### src/rtl/serial_adder_pkg.sv
// Shared types and constants for the bit-serial adder.
package serial_adder_pkg;

    localparam int unsigned DEF_WIDTH = 8;

    typedef enum logic [1:0] {
        ST_IDLE = 2'd0,
        ST_RUN  = 2'd1,
        ST_DONE = 2'd2
    } state_t;

endpackage

### src/rtl/bit_adder_cell.sv
// Combinational 1-bit full adder used once per clock by the serial adder.
module bit_adder_cell (
    input  logic a,
    input  logic b,
    input  logic ci,
    output logic s,
    output logic co
);

    assign s  = a ^ b ^ ci;
    assign co = (a & b) | (a & ci) | (b & ci);

endmodule

### src/rtl/serial_adder.sv
// Bit-serial WIDTH-bit adder: one full-add cell plus a carry flop, LSB first,
// with a start/busy/done handshake and registered sum/cout.
module serial_adder
    import serial_adder_pkg::*;
#(
    parameter int unsigned WIDTH = DEF_WIDTH
) (
    input  logic             clk,
    input  logic             rst_n,
    input  logic             start,
    input  logic [WIDTH-1:0] a,
    input  logic [WIDTH-1:0] b,
    input  logic             cin,
    output logic             busy,
    output logic             done,
    output logic [WIDTH-1:0] sum,
    output logic             cout
);

    localparam int unsigned     CNT_W    = $clog2(WIDTH);
    localparam logic [CNT_W-1:0] CNT_LAST = CNT_W'(WIDTH - 1);

    state_t           state;
    state_t           state_next;
    logic [WIDTH-1:0] a_sr;
    logic [WIDTH-1:0] b_sr;
    logic [WIDTH-1:0] res_sr;
    logic [WIDTH-1:0] res_next;
    logic [CNT_W-1:0] cnt;
    logic             carry;
    logic             bit_s;
    logic             bit_co;

    bit_adder_cell u_cell (
        .a  (a_sr[0]),
        .b  (b_sr[0]),
        .ci (carry),
        .s  (bit_s),
        .co (bit_co)
    );

    assign res_next = {bit_s, res_sr[WIDTH-1:1]};

    // State register
    always_ff @(posedge clk or negedge rst_n) begin
        if (!rst_n) begin
            state <= ST_IDLE;
        end else begin
            state <= state_next;
        end
    end

    // Next-state logic
    always_comb begin
        state_next = state;
        unique case (state)
            ST_IDLE: if (start) state_next = ST_RUN;
            ST_RUN:  if (cnt == CNT_LAST) state_next = ST_DONE;
            ST_DONE: state_next = ST_IDLE;
            default: state_next = ST_IDLE;
        endcase
    end

    // Datapath and registered outputs; sum/cout load on the final bit so done and result align
    always_ff @(posedge clk or negedge rst_n) begin
        if (!rst_n) begin
            a_sr   <= '0;
            b_sr   <= '0;
            res_sr <= '0;
            cnt    <= '0;
            carry  <= 1'b0;
            busy   <= 1'b0;
            done   <= 1'b0;
            sum    <= '0;
            cout   <= 1'b0;
        end else begin
            busy <= (state_next == ST_RUN);
            done <= (state_next == ST_DONE);
            unique case (state)
                ST_IDLE: begin
                    if (start) begin
                        a_sr  <= a;
                        b_sr  <= b;
                        carry <= cin;
                        cnt   <= '0;
                    end
                end
                ST_RUN: begin
                    a_sr   <= a_sr >> 1;
                    b_sr   <= b_sr >> 1;
                    res_sr <= res_next;
                    carry  <= bit_co;
                    cnt    <= cnt + CNT_W'(1);
                    if (cnt == CNT_LAST) begin
                        sum  <= res_next;
                        cout <= bit_co;
                    end
                end
                default: ;
            endcase
        end
    end

endmodule

### config.mk
export PLATFORM = asap7
export DESIGN_NAME = serial_adder
export DESIGN_NICKNAME = d
export VERILOG_FILES = /design/src/rtl/serial_adder_pkg.sv /design/src/rtl/bit_adder_cell.sv /design/src/rtl/serial_adder.sv
export SDC_FILE = /design/constraint.sdc
export NUM_CORES = 1
export LEC_CHECK = 0
export ABC_AREA = 1
export BUFFER_PORTS_ARGS = -buffer_cell BUFx4_ASAP7_75t_R
export CORE_MARGIN = 1
export CORE_UTILIZATION = 40
export CORNER = BC
export DETAILED_ROUTE_END_ITERATION = 8
export SKIP_LAST_GASP = 1
export SLEW_MARGIN = 10
export SYNTH_ARGS = -nofsm -noshare
export SYNTH_HDL_FRONTEND = slang
export SYNTH_SLANG_ARGS = --single-unit
### constraint.sdc
# times in ps, capacitances in fF
create_clock -name clk -period 245 [get_ports clk]
set_clock_uncertainty 10 [all_clocks]
set_input_delay 24.5 -clock clk [delete_from_list [all_inputs] [get_ports clk]]
set_output_delay 24.5 -clock clk [all_outputs]
set_load 3 [all_outputs]
==> qor.txt, run 1 <==
DRT antenna net count: 0
crit share post-route: 87.0%
Finished Core Util: 49.6%
PwrDens: 32300 nW/µm²
final slew viol count: 0
Worst Hold Launch: b[0]
postcts setup bufs: 0
leading area contributor after synthesis: DFFASRHQNx1
Final Worst Setup Slack: 31.8 ps
Final Wtd Congestion: 0.516
pre-CTS WS: 34.5 ps
drt drc: 0
CTS Buf Count: 5
final hold viol count: 0
share of cells above drive strength 1: 19.2%
Die ar.: 125 µm²
fin crit period: 213 ps
synth top area cells: DFFASRHQNx1 43%, NAND2x1 9.1%, OAI21x1 8.7%
Die Wd: 11.2 µm
global-route wire length before repair: 953 µm
RR Startpoint: busy
fill count: 473
YS warnings: 1
Placed Area: 39.1 µm²
Slowest-stage cell, CP: DFFASRHQNx1
# nets final: 329
Worst Path Required: 261 ps
Layout area overhead: 20.2%
Slew @ Worst Pin: 107 ps
Power Total: 1.30 mW
Hold Crit Depth: 5
FF-to-FF path depth: 5
H-tree Lvls: 2
terminus of the critical flop-to-flop path: b_sr[3]
cell mode on critical path: NAND2x2
Initial Util: 41.3%
Die Ht: 11.2 µm
Hold Path End: b_sr[0]
design area: 40.3 µm²
routed wl M4: 35 µm
RSZ-0062 raised after global routing: false
WL M2: 229 µm
status: finished, final reports clean
wire length on M3: 271 µm
Pre-antenna DRT Iters: 3
clock sinks: 38
placed wire-length estimate: 373 µm
CP Class: flip-flop to flip-flop
vias: 2073
top-area cell type share of the netlist area: 42.9%
Clk Latency, worst-skew pair: 38 ps
total core area: 81.3 µm²
1st-iter DRT viols: 40
global route total overflow: 0
Row Count: 33
slowest stage delay, CP: 58 ps
Worst R2R Setup Slack: 32 ps
DRT Wirelength: 555 µm
largest net degree at the start of global routing: 32
via/cell ratio: 5.54
clock transition at the registers of the reported paths: 27 ps
GRT Total Usage: 5.97%
Worst setup SP type: flip-flop
Syn Inst Count: 235
Worst setup EP type: flip-flop
Root Buffer: BUFx2
setup TNS: 0 ps
mean post-synth cell area: 0.143 µm²
worst-path cell chain: INVx6 > NAND2x2 > NAND2x2 > OAI21x1 > NAND2x1
post-CTS sizing: 0
# IOs: 31
Routed wire per std cell: 1.48 µm
register bit total from synthesis: 38
Synth Cell Area: 33.5 µm²
TritonCTS clock tree: built
# hold bufs at CTS: 8
VDD IR-drop max: 7.35 mV
Slew Limit Headroom: 66.4%
Max Fclk: 4.69 GHz
Ant. Diodes: 0
sequential fraction of the synthesis area: 42.9%
Leakage Power: 17.8 nW
PortBufs: 30
Synth cell types: 23
CP Data Arrival Time: 229 ps
Tightest Hold Check Type: input port to flip-flop
final setup fails: 0
vias in the first global route: 2135
maxcap violations: 0
crit path max fanout: 17
Max clock buf depth: 2
==> final cells by class <==
type | count | area, µm² | area share, %
clock buffers | 6 | 0.539 | 1.34
repair buffers | 44 | 4.21 | 10.4
inverters | 44 | 2.08 | 5.17
multi-input cells | 137 | 15.4 | 38.3
tie cells | 38 | 1.66 | 4.12
well taps | 66 | 1.92 | 4.77
clock inverters | 1 | 0.0729 | 0.181
flip-flops and latches | 38 | 14.4 | 35.7
==> worst max-delay path by stage <==
stage | start | endpoint | slack, ps | depth (start not counted)
floorplan | done | b_sr[5] | 76 | 6
global placement | busy | a_sr[3] | 37 | 5
detailed placement | busy | b_sr[3] | 35 | 5
CTS | busy | b_sr[3] | 29 | 5
global route | busy | b_sr[3] | 22 | 5
finish | busy | b_sr[3] | 32 | 5
==> cells in the final DEF, fill, tap and decap left out, types with 3 or more instances in the layout <==
| cell | instances |
|---|---|
| DFFASRHQNx1 | 38 |
| NAND3x1 | 9 |
| TIEHIx1 | 38 |
| NOR2x1 | 10 |
| NOR3x1 | 15 |
| OAI21x1 | 25 |
| NAND2x1 | 35 |
| BUFx3 | 4 |
| AO21x1 | 18 |
| OAI22x1 | 3 |
| AOI21x1 | 16 |
| BUFx4 | 30 |
| BUFx2 | 14 |
| INVx1 | 41 |
==> report_power, final <==
| group | internal (mW) | switching, mW |
|---|---|---|
| combinational | 0.285 | 0.450 |
| clock | 0.0482 | 0.0777 |
| sequential | 0.368 | 0.0746 |
| total | 0.701 | 0.603 |
==> per-stage QoR <==
step / std cells / hold WS [ps]
3_3_place_gp: 358 / 28.5
4_1_cts: 373 / 0.213
3_5_place_dp: 358 / 28.7
5_1_grt: 374 / 1.26
6_report: 374 / 1.65
2_1_floorplan: 272 / -2.40
==> synthesized netlist by cell type <==
cell	instances
AOI21x1	16
OAI21x1	25
INVx3	1
BUFx12f	1
OAI22x1	3
BUFx6f	3
BUFx2	9
TIEHIx1	1
NOR2x1	10
INVx1	41
INVx6	1
BUFx4f	2
XNOR2x2	1
AO21x1	18
NAND3x1	9
INVx5	1
NAND2x2	2
DFFASRHQNx1	38
OA21x2	1
FAx1	1
NOR3x1	15
OR2x2	1
NAND2x1	35
==> registers in the layout, indices dropped and copies added (netlist names) <==
signal  flops
a_sr        8
b_sr        8
sum         8
carry       1
done        1
cnt         3
cout        1
busy        1
res_sr      7
==> cell families after synthesis <==
logic type | synth area share, %
AOI/OAI and AO/OA | 20.6
xor gates and xnor gates | 0.478
adders and majority gates | 0.608
buffers and inverters | 11.0
DFF | 42.9
other | 0.130
and+or+nand+nor | 24.3
==> worst max-delay path, delay by kind of cell, from the launching register on <==
family / cells / cell delay [ps]
AOI/OAI and AO/OA: 1 / 18
buffers and inverters: 1 / 19
DFF: 1 / 58
and+or+nand+nor: 3 / 89
==> routing by layer <==
| layer | part of all wire (%) | up-vias | GRT usage, % |
|---|---|---|---|
| M7 | 0 | - | 0 |
| M5 | 3.4 | 0 | 1.80 |
| M6 | 0 | 0 | 0 |
| M3 | 49 | 77 | 11.8 |
| M2 | 41 | 1133 | 13.4 |
| M1 | - | 839 | - |
| M4 | 6.3 | 24 | 2.02 |
Power figures use the tool's default switching activity.
==> inputs of run 2 (changes only) <==
Settings changed: CORE_ASPECT_RATIO set to 1.1.
Clock period 245 ps to 210 ps, I/O delays scaled along.
==> run 2 against run 1 <==
Net effect:
- first-iteration DRC count grew 40%
- global-route usage shrank 0.057 points
- critical endpoint is now busy
- register-to-register slack lost 12 ps
- utilization grew 1.5 points
- critical path type is now flip-flop to output port
- worst hold slack lost 0.20 ps
- die area is essentially flat
- worst setup slack lost 23 ps
- largest cell class unchanged
==> qor.txt, run 2 (same netlist as run 1, synthesis figures left out) <==
status: finished, final reports clean
worst hold slack: 1.45 ps (-0.200 ps)
PwrDens: 37800 nW/µm² (+17%)
final hold viol count: 0 (unchanged)
most common cell after layout, fill and taps aside: INVx1
Initial Util: 40.8% (-0.42 points)
Clk Latency, worst-skew pair: 39 ps (about the same)
GRT Total Usage: 5.91% (-0.057 points)
Worst setup SP type: flip-flop
RR Startpoint: done
VDD IR-drop max: 8.99 mV (+22%)
worst-path cell chain: INVx6 > BUFx3 > BUFx4
CP Class: flip-flop to output port
terminus of the critical flop-to-flop path: carry
# IOs: 31 (unchanged)
Slew Limit Headroom: 60.5% (-5.9 points)
RSZ-0062 raised after global routing: false
Worst Path Buf+Inv: 3 (+2)
via/cell ratio: 5.59 (+0.78%)
Pre-antenna DRT Iters: 2 (-1)
CTS Buf Count: 5 (unchanged)
H-tree Lvls: 2 (unchanged)
Die Ht: 11.6 µm (+4.0%)
FF-to-FF path depth: 4 (-1)
Root Buffer: BUFx2
total core area: 82.2 µm² (+1.0%)
pre-CTS WS: 27.7 ps (-6.79 ps)
vias in the first global route: 2218 (+3.9%)
Final Wtd Congestion: 0.528 (+2.3%)
CP top delay family: buffers and inverters
final slew viol count: 0 (unchanged)
final setup fails: 0 (unchanged)
Worst setup endpoint: busy
PortBufs: 30 (unchanged)
Slew @ Worst Pin: 126 ps (+19.0 ps)
fill count: 464 (-1.9%)
Final Worst Setup Slack: 8.49 ps (-23.3 ps)
# nets final: 346 (+5.2%)
Max Fclk: 4.96 GHz
TritonCTS clock tree: built
maxcap violations: 0 (unchanged)
setup TNS: 0 ps (unchanged)
crit share post-route: 96.0%
crit path max fanout: 15 (-2)
Int Pwr: 0.875 mW (+25%)
Die ar.: 125 µm² (about the same)
Layout area overhead: 25.2%
Max clock buf depth: 2 (unchanged)
clock power share: 11.6% (+1.9 points)
CP startpoint: busy
drt drc: 0 (unchanged)
Worst Path Required: 179 ps (-82 ps)
global route total overflow: 0 (unchanged)
clock sinks: 38 (unchanged)
Worst R2R Setup Slack: 19 ps (-12 ps)
CP Data Arrival Time: 171 ps (-58 ps)
DRT antenna net count: 0 (unchanged)
DRT Wirelength: 550 µm (-0.90%)
largest registers: a_sr: 8 flops, b_sr: 8 flops, sum: 8 flops
largest net degree at the start of global routing: 39 (+22%)
Logic pwr share: 56.1% (-0.3 points)
Row Count: 35 (+6.1%)
Sw Ratio: 44.8% (-1.4 points)
Die Wd: 10.7 µm (-3.8%)
Slowest-stage cell, CP: DFFASRHQNx1
most frequent cells in the layout: 41 x INVx1, 38 x DFFASRHQNx1, 38 x TIEHIx1
Ant. Diodes: 0 (unchanged)
WP depth: 3 (-2)
global-route wire length before repair: 950 µm (-0.31%)
Tightest Hold Check Type: input port to flip-flop
fin crit period: 202 ps
Routed wire per std cell: 1.39 µm (-6.4%)
slowest stage delay, CP: 61 ps (+3 ps)
Worst setup EP type: output port
share of cells above drive strength 1: 23.6% (+4.5 points)
Net Sw Power: 0.711 mW (+18%)
Power Total: 1.59 mW (+22%)
placed wire-length estimate: 377 µm (+0.99%)
sequential share of power: 32.4% (-1.6 points)
Leakage Power: 19.0 nW (+6.8%)
clock transition at the registers of the reported paths: 27 ps (about the same)
1st-iter DRT viols: 56 (+40%)
vias: 2212 (+6.7%)
-- run 2: area by class of cell --
cell class | count | area, µm² | share of cell area, %
inverters | 44 | 2.10 | 5.00
well taps | 70 | 2.04 | 4.86
flip-flops and latches | 38 | 14.4 | 34.3
clock buffers | 8 | 0.846 | 2.01
multi-input cells | 137 | 15.4 | 36.7
tie cells | 38 | 1.66 | 3.96
repair buffers | 61 | 5.53 | 13.2
-- run 2: how the worst min path moves through the flow --
stage,end,cells after the start,startpoint
after floorplan,a_sr[0],0,rst_n
after global placement,b_sr[3],1,rst_n
after detailed placement,b_sr[3],1,rst_n
after CTS,carry,5,cin
after global routing,carry,5,cin
final,carry,5,cin
-- run 2: power by group through the flow --
stage | clock (mW) | combinational [mW] | sequential [mW]
detailed placement | 0 | 0.886 | 0.522
global placement | 0 | 0.881 | 0.521
global route | 0.192 | 0.935 | 0.520
CTS | 0.186 | 0.896 | 0.514
floorplan | 0 | 0.790 | 0.502
finish | 0.183 | 0.889 | 0.513
-- run 2: metrics by stage --
step | util, % | instance area, µm² | instances
3_3_place_gp | 48.2 | 39.6 | 367
3_5_place_dp | 48.2 | 39.6 | 367
4_1_cts | 51.0 | 41.9 | 395
6_report | 51.1 | 42.0 | 396
5_1_grt | 51.1 | 42.0 | 396
2_1_floorplan | - | 35.2 | 272
-- run 2: timing repair --
action / 4_1_cts / 5_1_grt
setup endpoints to repair: 0 / 1
setup buffers: 0 / 0
endpoints found under the hold margin: 54 / 1
hold buffers: 20 / 1
gates resized for setup: 0 / 1
-- run 2: layer usage --
metal  up-vias  GRT usage, %  routed length, µm
M1         874             -                  -
M2        1228          12.9                220
M3          83          11.9                271
M4          27          2.12                 37
M5           0          2.13                 22
M6           0             0                  0
M7           -             0                  0
-- run 2: tightest hold or removal path, cell delays in order --
cell and delay [ps]:
BUFx4 15, INVx1 7, AOI21x1 7, OAI21x1 9, NAND2x1 7
==> inputs of run 3 (changes only) <==
Settings changed: GPL_ROUTABILITY_DRIVEN set to 0, HOLD_SLACK_MARGIN set to 10.0.
==> run 3 against run 2 <==
Net effect:
- global-route usage increased by 0.069 points
- die area unchanged
- total power increased by 0.44%
- wire length up 0.91%
- critical endpoint unchanged
- highest routed layer unchanged
==> qor.txt, run 3 (same netlist as run 1, synthesis figures left out) <==
status: finished, final reports clean
Max clock buf depth: 2 (unchanged)
worst-path cell chain: INVx6 > BUFx3 > BUFx4
VDD IR-drop max: 9.24 mV (+2.8%)
Worst Path Buf+Inv: 3 (unchanged)
RR Startpoint: done
Layout area overhead: 27.6%
TritonCTS clock tree: built
Initial Util: 40.8% (unchanged)
Int Pwr: 0.880 mW (+0.65%)
most common cell after layout, fill and taps aside: INVx1
Die ar.: 125 µm² (unchanged)
largest registers: a_sr: 8 flops, b_sr: 8 flops, sum: 8 flops
# IOs: 31 (unchanged)
CP startpoint: busy
setup TNS: 0 ps (unchanged)
GRT Total Usage: 5.98% (+0.069 points)
largest net degree at the start of global routing: 39 (unchanged)
global-route wire length before repair: 963 µm (+1.4%)
Worst R2R Setup Slack: 22 ps (+3 ps)
Worst setup SP type: flip-flop
Net Sw Power: 0.713 mW (+0.18%)
global route total overflow: 0 (unchanged)
RSZ-0062 raised after global routing: false
CP Class: flip-flop to output port
# nets final: 357 (+3.2%)
most frequent cells in the layout: 41 x INVx1, 38 x DFFASRHQNx1, 38 x TIEHIx1, 38 x BUFx2, 35 x NAND2x1
Slew Limit Headroom: 60.4% (-0.10 points)
final setup fails: 0 (unchanged)
Ant. Diodes: 0 (unchanged)
WL M2: 218 µm (-0.91%)
Worst Hold Launch: a[1]
Sw Ratio: 44.7% (-0.12 points)
final hold viol count: 0 (unchanged)
Row Count: 35 (unchanged)
DRT antenna net count: 0 (unchanged)
Logic pwr share: 56.2% (about the same)
CTS Buf Count: 5 (unchanged)
Worst setup EP type: output port
PwrDens: 37200 nW/µm² (-1.4%)
placed wire-length estimate: 377 µm (unchanged)
H-tree Lvls: 2 (unchanged)
Clk Latency, worst-skew pair: 39 ps (about the same)
Slowest-stage cell, CP: DFFASRHQNx1
crit share post-route: 96.3% (+0.30 points)
Slew @ Worst Pin: 127 ps (+0.326 ps)
Die Wd: 10.7 µm (unchanged)
DRT Wirelength: 555 µm (+0.91%)
drt drc: 0 (unchanged)
sequential share of power: 32.2% (-0.2 points)
crit path max fanout: 15 (unchanged)
fill count: 477 (+2.8%)
routed wl M4: 38 µm (+2.7%)
Tightest Hold Check Type: input port to flip-flop
Worst Path Required: 179 ps (about the same)
Max Fclk: 4.95 GHz (-0.32%)
final slew viol count: 0 (unchanged)
Root Buffer: BUFx2
Leakage Power: 19.5 nW (+2.6%)
vias in the first global route: 2263 (+2.0%)
Routed wire per std cell: 1.36 µm (-1.8%)
1st-iter DRT viols: 49 (-13%)
vias: 2241 (+1.3%)
via/cell ratio: 5.51 (-1.4%)
Die Ht: 11.6 µm (unchanged)
total core area: 82.2 µm² (unchanged)
maxcap violations: 0 (unchanged)
share of cells above drive strength 1: 26.1% (+2.5 points)
clock power share: 11.5% (about the same)
fin crit period: 202 ps (+0.640 ps)
clock transition at the registers of the reported paths: 27 ps (about the same)
CP Data Arrival Time: 171 ps (about the same)
CP top delay family: buffers and inverters
clock sinks: 38 (unchanged)
wire length on M3: 276 µm (+1.8%)
PortBufs: 30 (unchanged)
slowest stage delay, CP: 61 ps (about the same)
Power Total: 1.59 mW (+0.44%)
Pre-antenna DRT Iters: 2 (unchanged)
-- run 3: per-stage QoR --
step                cells  setup slack, ps  area, µm²  hold slack, ps  utilization [%]
floorplan             272             41.3       35.2           -5.90                -
global placement      367             32.0       39.6            26.2             48.2
detailed placement    367             27.7       39.6            25.1             48.2
CTS                   405             4.46       42.6            10.0             51.9
global route          407            0.522       42.8            10.2             52.1
finish                407             7.85       42.8            10.4             52.1
-- run 3: final timing paths --
| check | end | depth (start not counted) |
|---|---|---|
| min in group asynchronous | b_sr[3] | 3 |
| worst max-delay path | busy | 3 |
| worst min-delay path | a_sr[1] | 6 |
| max in group asynchronous | sum[3] | 3 |
| worst max register to register | carry | 4 |
| worst min register to register | a_sr[7] | 1 |
-- run 3: worst reg2reg max path: cells and delay by family, from the launching register on --
| kind | cells | stage delay (ps) |
|---|---|---|
| AO/OA/AOI/OAI | 1 | 22 |
| flip-flops | 1 | 65 |
| AND/OR/NAND/NOR | 3 | 79 |
-- run 3: repair_timing --
action	in CTS	in global routing
hold buffers	30	2
endpoints found under the setup margin	0	1
setup buffers	0	0
gates resized for setup	0	1
endpoints found under the hold margin	55	2
-- run 3: metal layers --
| metal | share of wire [%] | up-vias | global-route usage [%] |
|---|---|---|---|
| M4 | 6.8 | 27 | 2.15 |
| M7 | 0 | - | 0 |
| M5 | 4.0 | 0 | 2.13 |
| M6 | 0 | 0 | 0 |
| M3 | 50 | 81 | 12.2 |
| M2 | 39 | 1237 | 12.9 |
| M1 | - | 896 | - |
-- run 3: final cells by class --
class | instances | area, µm² | area share (%)
flip-flops and latches | 38 | 14.4 | 33.7
clock buffers | 8 | 0.846 | 1.98
inverters | 44 | 2.10 | 4.90
tie cells | 38 | 1.66 | 3.88
multi-input cells | 137 | 15.4 | 36.0
repair buffers | 72 | 6.33 | 14.8
well taps | 70 | 2.04 | 4.77
-- run 3: power by group through the flow --
stage / sequential (mW) / combinational (mW) / clock [mW]
finish: 0.513 / 0.896 / 0.184
global route: 0.520 / 0.942 / 0.192
CTS: 0.514 / 0.903 / 0.186
detailed placement: 0.522 / 0.886 / 0
global placement: 0.521 / 0.881 / 0
floorplan: 0.502 / 0.790 / 0
